--- src/rtl/uart_tx_arbiter_pkg.sv ---
// Shared definitions for the uart transmit arbiter: FSM encoding and a width helper.
package uart_tx_arbiter_pkg;

  typedef enum logic [1:0] {
    ST_IDLE = 2'd0,
    ST_SEND = 2'd1,
    ST_GAP  = 2'd2
  } state_t;

  // Bits needed to index n items; never less than 1 so single-bit fields stay legal.
  function automatic int clog2(input int n);
    int r;
    r = 0;
    while ((1 << r) < n) r++;
    return (r < 1) ? 1 : r;
  endfunction

endpackage

--- src/rtl/uart_tx_arbiter_if.sv ---
// Requester/uart-side bundle of the transmit arbiter. o_timeout exists only with UART_ARB_WDT_EN.
interface uart_tx_arbiter_if #(
  parameter int N_REQ      = 4,
  parameter int WIDTH_DATA = 8
);
  import uart_tx_arbiter_pkg::*;

  localparam int OWNER_W = clog2(N_REQ);

  logic [N_REQ-1:0]            i_req;
  logic [N_REQ-1:0]            i_last;
  logic [N_REQ*WIDTH_DATA-1:0] i_data;
  logic [N_REQ-1:0]            o_ack;
  logic                        o_we;
  logic [WIDTH_DATA-1:0]       o_data;
  logic                        i_mty;
  logic                        o_busy;
  logic [OWNER_W-1:0]          o_owner;
`ifdef UART_ARB_WDT_EN
  logic                        o_timeout;
`endif

  modport slave (
    input  i_req, i_last, i_data, i_mty,
`ifdef UART_ARB_WDT_EN
    output o_timeout,
`endif
    output o_ack, o_we, o_data, o_busy, o_owner
  );

  modport master (
    output i_req, i_last, i_data, i_mty,
`ifdef UART_ARB_WDT_EN
    input  o_timeout,
`endif
    input  o_ack, o_we, o_data, o_busy, o_owner
  );

endinterface

--- src/rtl/uart_tx_arbiter_rr_picker.sv ---
// Combinational round-robin picker: first requester at or after ptr, in cyclic order.
module uart_tx_arbiter_rr_picker #(
  parameter int N_REQ = 4,
  parameter int PTR_W = 2
) (
  input  logic [N_REQ-1:0] req,
  input  logic [PTR_W-1:0] ptr,
  output logic [PTR_W-1:0] winner,
  output logic             any_req
);

  assign any_req = |req;

  // Scan from the farthest offset down so the nearest pending requester overwrites last.
  always_comb begin
    int idx;
    winner = '0;
    idx    = 0;
    for (int i = N_REQ - 1; i >= 0; i--) begin
      idx = int'(ptr) + i;
      if (idx >= N_REQ) idx = idx - N_REQ;
      if (req[idx]) winner = PTR_W'(idx);
    end
  end

endmodule

--- src/rtl/uart_tx_arbiter.sv ---
// Packet-level round-robin arbiter sharing one uart transmit path between N_REQ requesters.
// Optional lock watchdog and o_timeout output are enabled by defining UART_ARB_WDT_EN.
module uart_tx_arbiter #(
  parameter int N_REQ      = 4,
  parameter int WIDTH_DATA = 8,
  parameter int TIMEOUT    = 1024
) (
  input logic             clk,
  input logic             nrst,
  uart_tx_arbiter_if.slave bus
);
  import uart_tx_arbiter_pkg::*;

  localparam int OWNER_W = clog2(N_REQ);

  state_t                 state_q, state_d;
  logic [OWNER_W-1:0]     ptr_q, ptr_d, owner_q, owner_d, winner, ptr_after;
  logic                   busy_q, busy_d, we_q, we_d, last_q, last_d, any_req;
  logic [WIDTH_DATA-1:0]  data_q, data_d, owner_byte;
  logic [N_REQ-1:0]       ack_q, ack_d;

`ifdef UART_ARB_WDT_EN
  localparam int WDT_W = clog2(TIMEOUT);
  localparam logic [WDT_W-1:0] WDT_MAX = WDT_W'(TIMEOUT - 1);
  logic [WDT_W-1:0] wdt_q, wdt_d;
  logic             timeout_q, timeout_d;
`endif

  uart_tx_arbiter_rr_picker #(.N_REQ(N_REQ), .PTR_W(OWNER_W)) u_picker (
    .req     (bus.i_req),
    .ptr     (ptr_q),
    .winner  (winner),
    .any_req (any_req)
  );

  assign owner_byte = bus.i_data[int'(owner_q)*WIDTH_DATA +: WIDTH_DATA];
  // The releasing owner drops to the back of the round-robin order.
  assign ptr_after  = (owner_q == OWNER_W'(N_REQ - 1)) ? '0 : owner_q + OWNER_W'(1);

  always_comb begin
    state_d = state_q;
    ptr_d   = ptr_q;
    owner_d = owner_q;
    busy_d  = busy_q;
    we_d    = 1'b0;
    ack_d   = '0;
    data_d  = data_q;
    last_d  = last_q;
`ifdef UART_ARB_WDT_EN
    wdt_d     = wdt_q;
    timeout_d = 1'b0;
`endif
    case (state_q)
      ST_IDLE: begin
`ifdef UART_ARB_WDT_EN
        wdt_d = '0;
`endif
        if (any_req) begin
          owner_d = winner;
          busy_d  = 1'b1;
          state_d = ST_SEND;
        end
      end
      ST_SEND: begin
        if (bus.i_req[owner_q] && bus.i_mty) begin
          we_d    = 1'b1;
          data_d  = owner_byte;
          ack_d   = N_REQ'(1) << owner_q;
          last_d  = bus.i_last[owner_q];
          state_d = ST_GAP;
`ifdef UART_ARB_WDT_EN
          wdt_d   = '0;
        end else if (!bus.i_req[owner_q]) begin
          if (wdt_q == WDT_MAX) begin
            busy_d    = 1'b0;
            ptr_d     = ptr_after;
            timeout_d = 1'b1;
            wdt_d     = '0;
            state_d   = ST_IDLE;
          end else begin
            wdt_d = wdt_q + WDT_W'(1);
          end
`endif
        end
      end
      ST_GAP: begin
        if (last_q) begin
          busy_d  = 1'b0;
          ptr_d   = ptr_after;
          state_d = ST_IDLE;
        end else begin
          state_d = ST_SEND;
        end
      end
      default: state_d = ST_IDLE;
    endcase
  end

  // Registered state and outputs; reset abandons any packet in flight.
  always_ff @(posedge clk or negedge nrst) begin
    if (!nrst) begin
      state_q <= ST_IDLE;
      ptr_q   <= '0;
      owner_q <= '0;
      busy_q  <= 1'b0;
      we_q    <= 1'b0;
      ack_q   <= '0;
      data_q  <= '0;
      last_q  <= 1'b0;
`ifdef UART_ARB_WDT_EN
      wdt_q     <= '0;
      timeout_q <= 1'b0;
`endif
    end else begin
      state_q <= state_d;
      ptr_q   <= ptr_d;
      owner_q <= owner_d;
      busy_q  <= busy_d;
      we_q    <= we_d;
      ack_q   <= ack_d;
      data_q  <= data_d;
      last_q  <= last_d;
`ifdef UART_ARB_WDT_EN
      wdt_q     <= wdt_d;
      timeout_q <= timeout_d;
`endif
    end
  end

  assign bus.o_we    = we_q;
  assign bus.o_ack   = ack_q;
  assign bus.o_data  = data_q;
  assign bus.o_busy  = busy_q;
  assign bus.o_owner = owner_q;
`ifdef UART_ARB_WDT_EN
  assign bus.o_timeout = timeout_q;
`endif

endmodule

--- src/flat_wrapper.sv ---
// flat-port wrapper written by rule: the top's interface ports become plain ports
module uart_tx_arbiter_flat import uart_tx_arbiter_pkg::*;
#(
  parameter int N_REQ      = 4,
  parameter int WIDTH_DATA = 8,
  parameter int TIMEOUT    = 1024
)
  (clk, nrst, bus_i_req, bus_i_last, bus_i_data, bus_i_mty, bus_o_ack, bus_o_we, bus_o_data, bus_o_busy, bus_o_owner);
  uart_tx_arbiter_if #(.N_REQ(N_REQ), .WIDTH_DATA(WIDTH_DATA)) bus_i ();
  input logic clk;
  input logic nrst;
  input wire logic [$bits(bus_i.i_req)-1:0] bus_i_req;
  input wire logic [$bits(bus_i.i_last)-1:0] bus_i_last;
  input wire logic [$bits(bus_i.i_data)-1:0] bus_i_data;
  input wire logic [$bits(bus_i.i_mty)-1:0] bus_i_mty;
  output wire logic [$bits(bus_i.o_ack)-1:0] bus_o_ack;
  output wire logic [$bits(bus_i.o_we)-1:0] bus_o_we;
  output wire logic [$bits(bus_i.o_data)-1:0] bus_o_data;
  output wire logic [$bits(bus_i.o_busy)-1:0] bus_o_busy;
  output wire logic [$bits(bus_i.o_owner)-1:0] bus_o_owner;
  assign bus_i.i_req = bus_i_req;
  assign bus_i.i_last = bus_i_last;
  assign bus_i.i_data = bus_i_data;
  assign bus_i.i_mty = bus_i_mty;
  assign bus_o_ack = bus_i.o_ack;
  assign bus_o_we = bus_i.o_we;
  assign bus_o_data = bus_i.o_data;
  assign bus_o_busy = bus_i.o_busy;
  assign bus_o_owner = bus_i.o_owner;
  uart_tx_arbiter #(.N_REQ(N_REQ), .WIDTH_DATA(WIDTH_DATA), .TIMEOUT(TIMEOUT)) u_core (.clk(clk), .nrst(nrst), .bus(bus_i));
endmodule
--- config.mk ---
export PLATFORM = asap7
export DESIGN_NAME = uart_tx_arbiter_flat
export DESIGN_NICKNAME = d
export VERILOG_FILES = /design/src/rtl/uart_tx_arbiter_pkg.sv /design/src/rtl/uart_tx_arbiter_if.sv /design/src/rtl/uart_tx_arbiter_rr_picker.sv /design/src/rtl/uart_tx_arbiter.sv /design/src/flat_wrapper.sv
export SDC_FILE = /design/constraint.sdc
export NUM_CORES = 1
export LEC_CHECK = 0
export BUFFER_PORTS_ARGS = -buffer_cell BUFx2_ASAP7_75t_R
export CELL_PAD_IN_SITES_DETAIL_PLACEMENT = 0
export CELL_PAD_IN_SITES_GLOBAL_PLACEMENT = 1
export CORE_MARGIN = 2
export CORE_UTILIZATION = 43
export CORNER = TC
export CTS_CLUSTER_SIZE = 14
export DETAILED_ROUTE_END_ITERATION = 16
export PLACE_DENSITY_LB_ADDON = 0.1
export SLEW_MARGIN = 20
export SYNTH_ARGS = -nofsm -noshare
export SYNTH_HDL_FRONTEND = slang
export SYNTH_SLANG_ARGS = --single-unit
--- constraint.sdc ---
# times in ps, capacitances in fF
create_clock -name clk -period 380 [get_ports clk]
set_clock_uncertainty 15 [all_clocks]
set_input_delay 19 -clock clk [delete_from_list [all_inputs] [get_ports clk]]
set_output_delay 19 -clock clk [all_outputs]
set_load 2 [all_outputs]
==> impl_table.tex, run 1 <==
\begin{tabular}{lr}
\hline
Metric & Value \\
\hline
\multicolumn{2}{l}{\textbf{Run status}} \\
\quad Run status & complete, no violations \\
\multicolumn{2}{l}{\textbf{Clocking}} \\
\quad Buffer levels on the longest clock path & 2 \\
\quad H-tree depth & 1 \\
\quad TritonCTS Buffers & 3 \\
\quad Total number of clock tree sinks & 21 \\
\quad Clock transition at the registers of the reported paths & 35 ps \\
\quad Post-CTS setup buffer count & 0 \\
\quad Library cell used as clock root buffer & BUFx2\_ASAP7\_75t\_R \\
\quad Clock tree from TritonCTS & built \\
\quad Post-cts repair resize count & 0 \\
\quad Source-to-sink clock delay at the later pin of the worst-skew pair & 46 ps \\
\multicolumn{2}{l}{\textbf{Layout}} \\
\quad Total area of sequential cells & approximately 8.0 um\^{}2 \\
\quad Area taken by multi-input logic gates & approximately 12 um\^{}2 \\
\quad Final net count & 300 \\
\quad Number of diodes added for antenna fixing & 0 \\
\quad Share of cells above drive strength 1 & between 40\% and 50\% \\
\quad Number of fill cells & between 300 and 400 \\
\quad Post-synthesis to final-layout area growth & 29.4\% \\
\multicolumn{2}{l}{\textbf{Yosys}} \\
\quad Cell with the most instances after synthesis & INVx1\_ASAP7\_75t\_R \\
\quad Dominant combinational cell family by area after synthesis & compound AO/OA/AOI/OAI gates \\
\quad Most used flip-flop cell after synthesis & DFFASRHQNx1\_ASAP7\_75t\_R \\
\quad Avg Synthesized Cell Area & 0.132 um\^{}2 \\
\quad Sequential share of the synthesized area & 35.0\% \\
\quad Most used standard cells in the synthesized netlist & INVx1\_ASAP7\_75t\_R, DFFASRHQNx1\_ASAP7\_75t\_R, NAND2x1\_ASAP7\_75t\_R \\
\quad Fraction of synthesized cell area taken by the top area cell type & a little over a third \\
\quad Fraction of synthesized cell area in xor and xnor cells & 0.705\% \\
\quad Leading area contributor after synthesis & DFFASRHQNx1\_ASAP7\_75t\_R \\
\quad Area share of fa/ha/maj cells after synthesis & 0\% \\
\quad Compound-gate portion of the synthesized area & between 30\% and 40\% \\
\quad Total of warnings raised by yosys & 1 \\
\quad Simple-Gate Fraction of Synth Area & 17.6\% \\
\quad Cells after Synth & 173 \\
\quad Total of flip-flops plus latches after synthesis & 21 \\
\quad Cell area after synthesis & 22.8 um\^{}2 \\
\quad Fraction of synthesis flops using an asynchronous set or reset pin & 100\% \\
\quad Dominant cells by area after synthesis & DFFASRHQNx1\_ASAP7\_75t\_R, OA31x2\_ASAP7\_75t\_R, INVx1\_ASAP7\_75t\_R \\
\quad Number of distinct library cells after synthesis & 26 \\
\multicolumn{2}{l}{\textbf{Place}} \\
\quad Placer congestion estimate & 0.532 \\
\quad Post-placement setup slack & roughly 86 ps \\
\quad Estimated wirelength of the detail-placed design & $\sim$420 um \\
\quad IO Port Bufs & 58 \\
\multicolumn{2}{l}{\textbf{Setup path}} \\
\quad List of cells traversed by the critical path & INVx1 -> BUFx2 \\
\quad Launch instance of the worst register-to-register path & u\_core.bus.o\_owner[1] \\
\quad Worst setup SP type & flip-flop \\
\quad Delay of the slowest cell on the worst path & 94 ps \\
\quad Critical Path Start & u\_core.bus.o\_owner[0] \\
\quad Required time at the endpoint of the critical path & 346 ps \\
\quad Crit path DAT & 269 ps \\
\quad Largest fanout on the critical path & 13 \\
\quad Critical path endpoint & bus\_o\_owner[0] \\
\quad Startpoint-to-endpoint class of the critical path & reg -> out \\
\quad Depth of the worst register-to-register path & 4 \\
\quad Capturing element type of the critical path & output port \\
\quad R2R Setup Slk & 85 ps \\
\quad End of the worst register-to-register path & u\_core.bus.o\_ack[2] \\
\quad Critical-path cell with the highest stage delay & DFFASRHQNx1\_ASAP7\_75t\_R \\
\multicolumn{2}{l}{\textbf{Routing}} \\
\quad Final routed wire length divided by cell count & about 1.7 um \\
\quad Wirelength, routed & 520 um \\
\quad Drt first-iter violations & 27 \\
\quad Vias & 1749 \\
\quad Routed via count divided by cell count & 5.68 \\
\quad Antenna violation net count after detailed routing & 0 \\
\quad Drt first pass iters & 2 \\
\quad Number of DRC violations after detailed routing & 0 \\
\multicolumn{2}{l}{\textbf{Timing}} \\
\quad Transition time of the tightest slew-check pin & between 100 and 150 ps \\
\quad Sum of negative setup slack & 0 ps \\
\quad Max transition margin & 57.7\% \\
\quad Achievable clock frequency & 3300 MHz \\
\quad Count of endpoints failing setup in the final report & 0 \\
\quad Final Critical Period & 303 ps \\
\quad Setup slack of the critical path after layout & slightly below 80 ps \\
\quad Max-slew violations & 0 \\
\quad Share of the clock period used by the worst path & 79.6\% \\
\quad Setup repair after global routing missed its margin & false \\
\quad Final hold violation count & 0 \\
\multicolumn{2}{l}{\textbf{Floorplan}} \\
\quad Core Rows & 26 \\
\quad Die ar. & roughly 130 um\^{}2 \\
\quad Width of the chip & 11.3 um \\
\quad Number of top-level pins & 59 \\
\quad Initial core utilization & 45.1\% \\
\quad Height of the chip & 11.3 um \\
\quad Core region area & 50.4 um\^{}2 \\
\multicolumn{2}{l}{\textbf{Power}} \\
\quad Power per cell area & 14400 nW/um\^{}2 \\
\quad Worst VDD drop & roughly 2.6 mV \\
\quad Leakage power & 0.0193 uW \\
\multicolumn{2}{l}{\textbf{Global route}} \\
\quad Number of global-route vias before repair & 1679 \\
\quad Gr ovfl total & 0 \\
\quad Wire length of the first global-routing pass & a little over 800 um \\
\quad Maximum number of pins on one net before global-route repair & 29 \\
\quad Combined global-route utilization of all metal layers & 4.99\% \\
\multicolumn{2}{l}{\textbf{Hold path}} \\
\quad Worst hold-check path type & in -> reg \\
\multicolumn{2}{l}{\textbf{Job}} \\
\quad Max-capacitance violation count & 0 \\
\hline
\end{tabular}
cells in the final DEF (no fill, tap or decap), types with 3 or more instances in the layout:
master | Yosys | routed
TIEHIx1_ASAP7_75t_R | 1 | 21
NAND2x1_ASAP7_75t_R | 14 | 14
OAI21x1_ASAP7_75t_R | 10 | 10
OR3x1_ASAP7_75t_R | 4 | 4
AOI21x1_ASAP7_75t_R | 11 | 11
AO21x1_ASAP7_75t_R | 13 | 13
OA211x2_ASAP7_75t_R | 12 | 12
DFFASRHQNx1_ASAP7_75t_R | 21 | 21
AND3x1_ASAP7_75t_R | 5 | 5
OA21x2_ASAP7_75t_R | 3 | 3
OR2x2_ASAP7_75t_R | 10 | 10
INVx1_ASAP7_75t_R | 33 | 33
BUFx2_ASAP7_75t_R | 7 | 74
OA31x2_ASAP7_75t_R | 10 | 10
area by class of cell:
cell class              instances  area share [%]
inverters                      33            4.90
flip-flops and latches         21            27.0
tie cells                      21            3.12
clock buffers                   4           0.990
repair buffers                 72            17.9
well taps                      52            5.15
multi-input cells             105            40.9
cell families after synthesis:
family	count (synthesis)
buffers and inverters	46
other	1
xor gates and xnor gates	1
DFF	21
AOI/OAI and AO/OA	62
and+or+nand+nor	42
power breakdown:
group / switching (uW) / total [uW] / internal, uW
clock: 19.4 / 30.2 / 10.8
sequential: 25.7 / 125 / 99.8
combinational: 143 / 270 / 126
registers in the layout, summed over array words and instances (netlist names):
name / count
u_core.bus.o_ack: 4
u_core.bus.o_busy: 1
u_core.bus.o_data: 8
u_core.bus.o_owner: 2
u_core.bus.o_we: 1
u_core.last_q: 1
u_core.ptr_q: 2
u_core.state_q: 2
metrics by stage:
stage	cell area, um^2	instances	hold WS [ps]	util [%]	total power, uW
detailed placement	28.3	292	20.8	56.1	398
CTS	29.5	308	1.43	58.4	428
finish	29.5	308	2.78	58.4	425
global route	29.5	308	3.57	58.4	445
floorplan	23.6	193	-17.2	-	369
global placement	28.3	292	20.5	56.1	396
how the worst min path moves through the flow:
stage | start | to | slack [ps] | cells past startpoint
after floorplan | nrst | u_core.bus.o_ack[0] | -17 | 0
after global placement | nrst | u_core.bus.o_busy | 20 | 1
after detailed placement | nrst | u_core.bus.o_busy | 21 | 1
after CTS | bus_i_req[1] | u_core.bus.o_owner[0] | 1 | 4
after global routing | bus_i_req[1] | u_core.bus.o_owner[0] | 4 | 4
final | bus_i_req[1] | u_core.bus.o_owner[0] | 3 | 4
layer usage:
layer | vias up | wire [um] | GRT usage [%]
M1 | 721 | - | -
M2 | 910 | 209 | 11.3
M3 | 96 | 208 | 8.09
M4 | 22 | 75 | 3.27
M5 | 0 | 26 | 2.08
M6 | 0 | 0 | 0
M7 | - | 0 | 0
repair_timing:
| action | 4_1_cts | 5_1_grt |
|---|---|---|
| hold endpoints to repair | 30 | 0 |
| hold buffers | 12 | 0 |
| endpoints found under the setup margin | 0 | 0 |
worst max-delay path: cells and delay by family (launching register included):
kind / cells / cell delay (ps)
buffers and inverters: 2 / 125
flip-flops: 1 / 94
Power figures use the tool's default switching activity.
==> run 2: changes to the inputs <==
--- a/config.mk
+++ b/config.mk
@@ -9,7 +9,7 @@
 export CELL_PAD_IN_SITES_DETAIL_PLACEMENT = 0
 export CELL_PAD_IN_SITES_GLOBAL_PLACEMENT = 1
 export CORE_MARGIN = 2
-export CORE_UTILIZATION = 43
+export CORE_UTILIZATION = 40
 export CORNER = TC
 export CTS_CLUSTER_SIZE = 14
 export DETAILED_ROUTE_END_ITERATION = 16
==> constraint.sdc (replaced) <==
# times in ps, capacitances in fF
create_clock -name clk -period 280 [get_ports clk]
set_clock_uncertainty 15 [all_clocks]
set_input_delay 14 -clock clk [delete_from_list [all_inputs] [get_ports clk]]
set_output_delay 14 -clock clk [all_outputs]
set_load 2 [all_outputs]
==> impl_table.tex, run 2 (synthesized netlist as in run 1, its figures left out) <==
\begin{tabular}{lr}
\hline
Metric & Value \\
\hline
\multicolumn{2}{l}{\textbf{Run status}} \\
\quad Run status & complete, no violations \\
\multicolumn{2}{l}{\textbf{Timing}} \\
\quad Max-slew violations & 0 (unchanged) \\
\quad Sum of negative setup slack & 0 ps (unchanged) \\
\quad Transition time of the tightest slew-check pin & 93.3 ps (-41.9 ps) \\
\quad Setup repair after global routing missed its margin & false \\
\quad Final Critical Period & 265 ps \\
\quad Share of the clock period used by the worst path & 94.7\% \\
\quad Achievable clock frequency & 3770 MHz \\
\quad Max transition margin & 70.8\% (+13 points) \\
\quad Final hold violation count & 0 (unchanged) \\
\quad Count of endpoints failing setup in the final report & 0 (unchanged) \\
\multicolumn{2}{l}{\textbf{Job}} \\
\quad Max-capacitance violation count & 0 (unchanged) \\
\multicolumn{2}{l}{\textbf{Clocking}} \\
\quad Source-to-sink clock delay at the later pin of the worst-skew pair & 48 ps (about the same) \\
\quad Clock tree from TritonCTS & built \\
\quad H-tree depth & 1 (unchanged) \\
\quad Post-cts repair resize count & 0 (unchanged) \\
\quad Buffer levels on the longest clock path & 2 (unchanged) \\
\quad Clock transition at the registers of the reported paths & 38 ps (+3 ps) \\
\quad Total number of clock tree sinks & 21 (unchanged) \\
\quad TritonCTS Buffers & 3 (unchanged) \\
\quad Library cell used as clock root buffer & BUFx2\_ASAP7\_75t\_R \\
\multicolumn{2}{l}{\textbf{Floorplan}} \\
\quad Core region area & 54.3 um\^{}2 (+7.8\%) \\
\quad Width of the chip & 11.5 um (+2.4\%) \\
\quad Die ar. & 133 um\^{}2 (+4.8\%) \\
\quad Height of the chip & 11.5 um (+2.4\%) \\
\quad Number of top-level pins & 59 (unchanged) \\
\quad Initial core utilization & 41.9\% (-3.2 points) \\
\quad Core Rows & 27 (+3.8\%) \\
\multicolumn{2}{l}{\textbf{Global route}} \\
\quad Number of global-route vias before repair & 1722 (+2.6\%) \\
\quad Maximum number of pins on one net before global-route repair & 29 (unchanged) \\
\quad Combined global-route utilization of all metal layers & 4.76\% (-0.23 points) \\
\quad Gr ovfl total & 0 (unchanged) \\
\quad Wire length of the first global-routing pass & 848 um (+3.7\%) \\
\multicolumn{2}{l}{\textbf{Layout}} \\
\quad Flip-flop count of the largest register after layout & 8 (unchanged) \\
\quad Post-layout util & 56.8\% (-1.6 points) \\
\quad Post-synthesis to final-layout area growth & 35.6\% \\
\quad Most frequent cells in the layout & BUFx2\_ASAP7\_75t\_R, INVx1\_ASAP7\_75t\_R, DFFASRHQNx1\_ASAP7\_75t\_R, TIEHIx1\_ASAP7\_75t\_R, NAND2x1\_ASAP7\_75t\_R \\
\quad Number of diodes added for antenna fixing & 0 (unchanged) \\
\quad Share of cells above drive strength 1 & 47.8\% (+2.9 points) \\
\quad Leading cell type in the layout, fill and taps excluded & BUFx2\_ASAP7\_75t\_R \\
\quad Number of fill cells & 340 (+11\%) \\
\quad Final net count & 314 (+4.7\%) \\
\multicolumn{2}{l}{\textbf{Routing}} \\
\quad Vias & 1847 (+5.6\%) \\
\quad Routed via count divided by cell count & 5.70 (+0.39\%) \\
\quad Drt first-iter violations & 50 (+85\%) \\
\quad WL M3 & 215 um (+3.4\%) \\
\quad WL M2 & 226 um (+8.1\%) \\
\quad Total M4 wirelength after detailed routing & 69 um (-8.0\%) \\
\quad Drt first pass iters & 2 (unchanged) \\
\quad Antenna violation net count after detailed routing & 0 (unchanged) \\
\quad Top routing layer in use & M5 \\
\quad Final routed wire length divided by cell count & 1.65 um (-2.2\%) \\
\quad Number of DRC violations after detailed routing & 0 (unchanged) \\
\quad Wirelength, routed & 535 um (+2.9\%) \\
\multicolumn{2}{l}{\textbf{Hold path}} \\
\quad Worst hold-check path type & in -> async \\
\multicolumn{2}{l}{\textbf{Setup path}} \\
\quad Required time at the endpoint of the critical path & 293 ps (-53 ps) \\
\quad Worst setup SP type & flip-flop \\
\quad Crit path DAT & 278 ps (+10 ps) \\
\quad Largest fanout on the critical path & 11 (-2) \\
\quad Capturing element type of the critical path & flip-flop \\
\quad Startpoint-to-endpoint class of the critical path & reg -> reg \\
\multicolumn{2}{l}{\textbf{Place}} \\
\quad Placer congestion estimate & 0.543 (+2.2\%) \\
\quad Estimated wirelength of the detail-placed design & 439 um (+4.2\%) \\
\quad IO Port Bufs & 58 (unchanged) \\
\multicolumn{2}{l}{\textbf{Power}} \\
\quad Power per cell area & 20300 nW/um\^{}2 (+41\%) \\
\quad Worst VDD drop & 4.01 mV (+55\%) \\
\quad Leakage power & 0.0210 uW (+8.7\%) \\
\hline
\end{tabular}
run 2: cell count changes in the layout (fill, tap and decap cells not counted), sizes merged:
cell  previous run  this run
BUF             76        90
run 2: critical path, stage by stage (launching register included):
cell and delay, ps:
DFFASRHQNx1_ASAP7_75t_R 70, BUFx3_ASAP7_75t_R 28, NAND2x1_ASAP7_75t_R 9, OA211x2_ASAP7_75t_R 43
BUFx3_ASAP7_75t_R 34, OA31x2_ASAP7_75t_R 30, AOI21x1_ASAP7_75t_R 13
run 2: final timing paths:
path	to	cells past startpoint	slack (ps)	startpoint
setup reg to reg	u_core.bus.o_data[0]	6	15	u_core.bus.o_owner[0]
setup / recovery	u_core.bus.o_data[0]	6	15	u_core.bus.o_owner[0]
max in group asynchronous	u_core.bus.o_we	4	219	nrst
min in group clk	u_core.bus.o_data[5]	5	0.9	bus_i_data[13]
hold reg to reg	u_core.bus.o_busy	2	54	u_core.bus.o_busy
hold / removal	u_core.ptr_q[1]	4	0.1	nrst
run 2: per-layer routing:
metal	global-route usage [%]	vias up
M7	0	-
M6	0	0
M5	1.74	0
M4	3.12	24
M3	7.41	108
M2	11.4	966
M1	-	749
run 2: metrics by stage:
step	hold WS (ps)	area (um^2)	total power (uW)	worst slack [ps]	instances
4_1_cts	0.783	30.9	631	16.0	324
6_report	0.144	30.9	627	14.8	324
3_5_place_dp	15.6	28.9	559	9.97	300
3_3_place_gp	15.5	28.9	558	12.6	300
2_1_floorplan	-22.2	23.6	500	41.2	193
5_1_grt	0.246	30.9	654	6.56	324
run 2: repair_timing:
item / in CTS / in global routing
setup buffers: 3 / 0
endpoints found under the setup margin: 1 / 0
hold endpoints to repair: 32 / 0
hold buffers: 17 / 0
run 2: cell type report:
class	instances	area, um^2	share of cell area, %
Tap cell	54	1.57	5.10
Multi-Input combinational cell	105	12.0	39.0
Inverter	33	1.44	4.68
Timing Repair Buffer	86	6.49	21.0
Clock buffer	4	0.423	1.37
Sequential cell	21	7.96	25.8
Tie cell	21	0.919	2.98
run 2: power breakdown:
part / switching, uW / internal, uW
clock: 27.4 / 26.0
sequential: 31.8 / 135
combinational: 205 / 202
total: 264 / 363
==> run 3: changes to the inputs <==
--- a/config.mk
+++ b/config.mk
@@ -14,6 +14,7 @@
 export CTS_CLUSTER_SIZE = 14
 export DETAILED_ROUTE_END_ITERATION = 16
 export PLACE_DENSITY_LB_ADDON = 0.1
+export SETUP_SLACK_MARGIN = 40.0
 export SLEW_MARGIN = 20
 export SYNTH_ARGS = -nofsm -noshare
 export SYNTH_HDL_FRONTEND = slang
==> impl_table.tex, run 3 (synthesized netlist as in run 1, its figures left out) <==
\begin{tabular}{lr}
\hline
Metric & Value \\
\hline
\multicolumn{2}{l}{\textbf{Run status}} \\
\quad Run status & finished, violations left \\
\quad Violations in the final reports & hold timing \\
\multicolumn{2}{l}{\textbf{Timing}} \\
\quad Sum of negative setup slack & 0 ps (unchanged) \\
\quad Count of endpoints failing setup in the final report & 0 (unchanged) \\
\quad Share of the clock period used by the worst path & 91.8\% (-2.9 points) \\
\quad Achievable clock frequency & 3890 MHz (+3.2\%) \\
\quad Max-slew violations & 0 (unchanged) \\
\quad Transition time of the tightest slew-check pin & 93.4 ps (+0.0995 ps) \\
\quad Max transition margin & 70.8\% (about the same) \\
\quad Worst hold margin & -0.697 ps (-0.840 ps) \\
\quad Setup repair after global routing missed its margin & true \\
\quad Final Critical Period & 257 ps (-8.13 ps) \\
\quad Final hold violation count & 3 (+3) \\
\multicolumn{2}{l}{\textbf{Layout}} \\
\quad Leading cell type in the layout, fill and taps excluded & BUFx2\_ASAP7\_75t\_R \\
\quad Number of fill cells & 332 (-2.4\%) \\
\quad Post-synthesis to final-layout area growth & 44.8\% \\
\quad Share of cells above drive strength 1 & 51.0\% (+3.3 points) \\
\quad Post-layout util & 60.7\% (+3.9 points) \\
\quad Total area of sequential cells & 7.96 um\^{}2 (unchanged) \\
\quad Area taken by multi-input logic gates & 12.0 um\^{}2 (unchanged) \\
\quad Final design instance area without fill & 33.0 um\^{}2 (+6.9\%) \\
\quad Most frequent cells in the layout & BUFx2\_ASAP7\_75t\_R, INVx1\_ASAP7\_75t\_R, DFFASRHQNx1\_ASAP7\_75t\_R, TIEHIx1\_ASAP7\_75t\_R, BUFx3\_ASAP7\_75t\_R \\
\quad Final net count & 330 (+5.1\%) \\
\quad Number of diodes added for antenna fixing & 0 (unchanged) \\
\quad Flip-flop count of the largest register after layout & 8 (unchanged) \\
\multicolumn{2}{l}{\textbf{Setup path}} \\
\quad Capturing element type of the critical path & flip-flop \\
\quad Startpoint-to-endpoint class of the critical path & reg -> reg \\
\quad Largest fanout on the critical path & 6 (-5) \\
\quad Worst setup SP type & flip-flop \\
\quad Crit path DAT & 272 ps (-7 ps) \\
\quad R2R Setup Slk & 23 ps (+8 ps) \\
\quad Required time at the endpoint of the critical path & 295 ps (+2 ps) \\
\multicolumn{2}{l}{\textbf{Job}} \\
\quad Max-capacitance violation count & 0 (unchanged) \\
\multicolumn{2}{l}{\textbf{Place}} \\
\quad IO Port Bufs & 58 (unchanged) \\
\quad Area post-placement & 28.9 um\^{}2 (unchanged) \\
\quad Estimated wirelength of the detail-placed design & 439 um (unchanged) \\
\quad Placer congestion estimate & 0.543 (unchanged) \\
\multicolumn{2}{l}{\textbf{Global route}} \\
\quad M3 layer usage reported by global route & 8.68\% (+1.3 points) \\
\quad Combined global-route utilization of all metal layers & 5.12\% (+0.36 points) \\
\quad M2 demand-to-capacity share in global routing & 11.7\% (+0.32 points) \\
\quad Wire length of the first global-routing pass & 909 um (+7.2\%) \\
\quad Most congested layer reported by global routing & M2 \\
\quad Gr ovfl total & 0 (unchanged) \\
\quad Number of global-route vias before repair & 1843 (+7.0\%) \\
\quad M4 usage & 3.18\% (+0.059 points) \\
\quad Maximum number of pins on one net before global-route repair & 22 (-24\%) \\
\multicolumn{2}{l}{\textbf{Power}} \\
\quad Worst VDD drop & 4.29 mV (+6.9\%) \\
\quad Post-layout power & 704 uW (+12\%) \\
\quad Power per cell area & 21300 nW/um\^{}2 (+4.9\%) \\
\quad Leakage power & 0.0245 uW (+17\%) \\
\multicolumn{2}{l}{\textbf{Routing}} \\
\quad Routed via count divided by cell count & 5.62 (-1.5\%) \\
\quad Antenna violation net count after detailed routing & 0 (unchanged) \\
\quad Drt first pass iters & 2 (unchanged) \\
\quad Drt first-iter violations & 50 (unchanged) \\
\quad Number of DRC violations after detailed routing & 0 (unchanged) \\
\quad Final routed wire length divided by cell count & 1.69 um (+2.2\%) \\
\quad Vias & 1910 (+3.4\%) \\
\quad Wirelength, routed & 574 um (+7.3\%) \\
\multicolumn{2}{l}{\textbf{Floorplan}} \\
\quad Height of the chip & 11.5 um (unchanged) \\
\quad Initial core utilization & 41.9\% (unchanged) \\
\quad Number of top-level pins & 59 (unchanged) \\
\quad Core Rows & 27 (unchanged) \\
\quad Core region area & 54.3 um\^{}2 (unchanged) \\
\quad Width of the chip & 11.5 um (unchanged) \\
\quad Die ar. & 133 um\^{}2 (unchanged) \\
\multicolumn{2}{l}{\textbf{Clocking}} \\
\quad H-tree depth & 1 (unchanged) \\
\quad TritonCTS Buffers & 3 (unchanged) \\
\quad Clock tree from TritonCTS & built \\
\quad Library cell used as clock root buffer & BUFx2\_ASAP7\_75t\_R \\
\quad Clock transition at the registers of the reported paths & 39 ps (about the same) \\
\quad Source-to-sink clock delay at the later pin of the worst-skew pair & 48 ps (about the same) \\
\quad Buffer levels on the longest clock path & 2 (unchanged) \\
\quad Total number of clock tree sinks & 21 (unchanged) \\
\multicolumn{2}{l}{\textbf{Hold path}} \\
\quad Worst hold-check path type & in -> async \\
\hline
\end{tabular}
-- run 3: layout make-up --
class	count	share of cell area [%]
multi-input cells	105	36.5
repair buffers	102	26.1
tie cells	21	2.79
flip-flops and latches	21	24.1
well taps	54	4.78
clock buffers	4	1.28
inverters	33	4.42
-- run 3: per-layer routing --
layer	wire length (um)	share of wire (%)
M2	233	41
M3	244	43
M4	73	13
M5	23	4.0
M6	0	0
M7	0	0
-- run 3: final timing paths --
check	cells after the start	to	from
max	6	u_core.bus.o_data[2]	u_core.bus.o_owner[0]
min	4	u_core.bus.o_busy	nrst
max reg2reg	6	u_core.bus.o_data[2]	u_core.bus.o_owner[0]
min reg2reg	2	u_core.bus.o_busy	u_core.bus.o_busy
max in group asynchronous	4	u_core.bus.o_ack[3]	nrst
min in group clk	5	u_core.last_q	bus_i_last[0]
-- run 3: timing repair --
action | CTS | global route
gates resized for setup | 9 | 7
pin swaps | 3 | 6
hold buffers | 16 | 0
setup buffers | 18 | 0
endpoints found under the setup margin | 16 | 18
cloned | 1 | 1
hold endpoints to repair | 32 | 0
-- run 3: power breakdown --
part	switching (uW)	total (uW)	internal, uW
Clock	27.6	53.6	26.0
Sequential	31.3	167	135
Combinational	225	483	258
Total	284	704	420
-- run 3: through the flow --
step,worst slack (ps),hold slack (ps),std cells
after floorplan,41.2,-22.2,193
after global placement,12.6,15.5,300
after detailed placement,9.97,15.6,300
after CTS,26.4,0.0396,339
after global routing,17.7,0.412,340
final,22.9,-0.697,340
-- run 3: critical path, cell delays in order (launching register included) --
cell and delay (ps):
DFFASRHQNx1_ASAP7_75t_R 68, BUFx3_ASAP7_75t_R 28, BUFx6f_ASAP7_75t_R 18, OA211x2_ASAP7_75t_R 42
BUFx6f_ASAP7_75t_R 26, OA31x2_ASAP7_75t_R 26, AOI21x1_ASAP7_75t_R 13
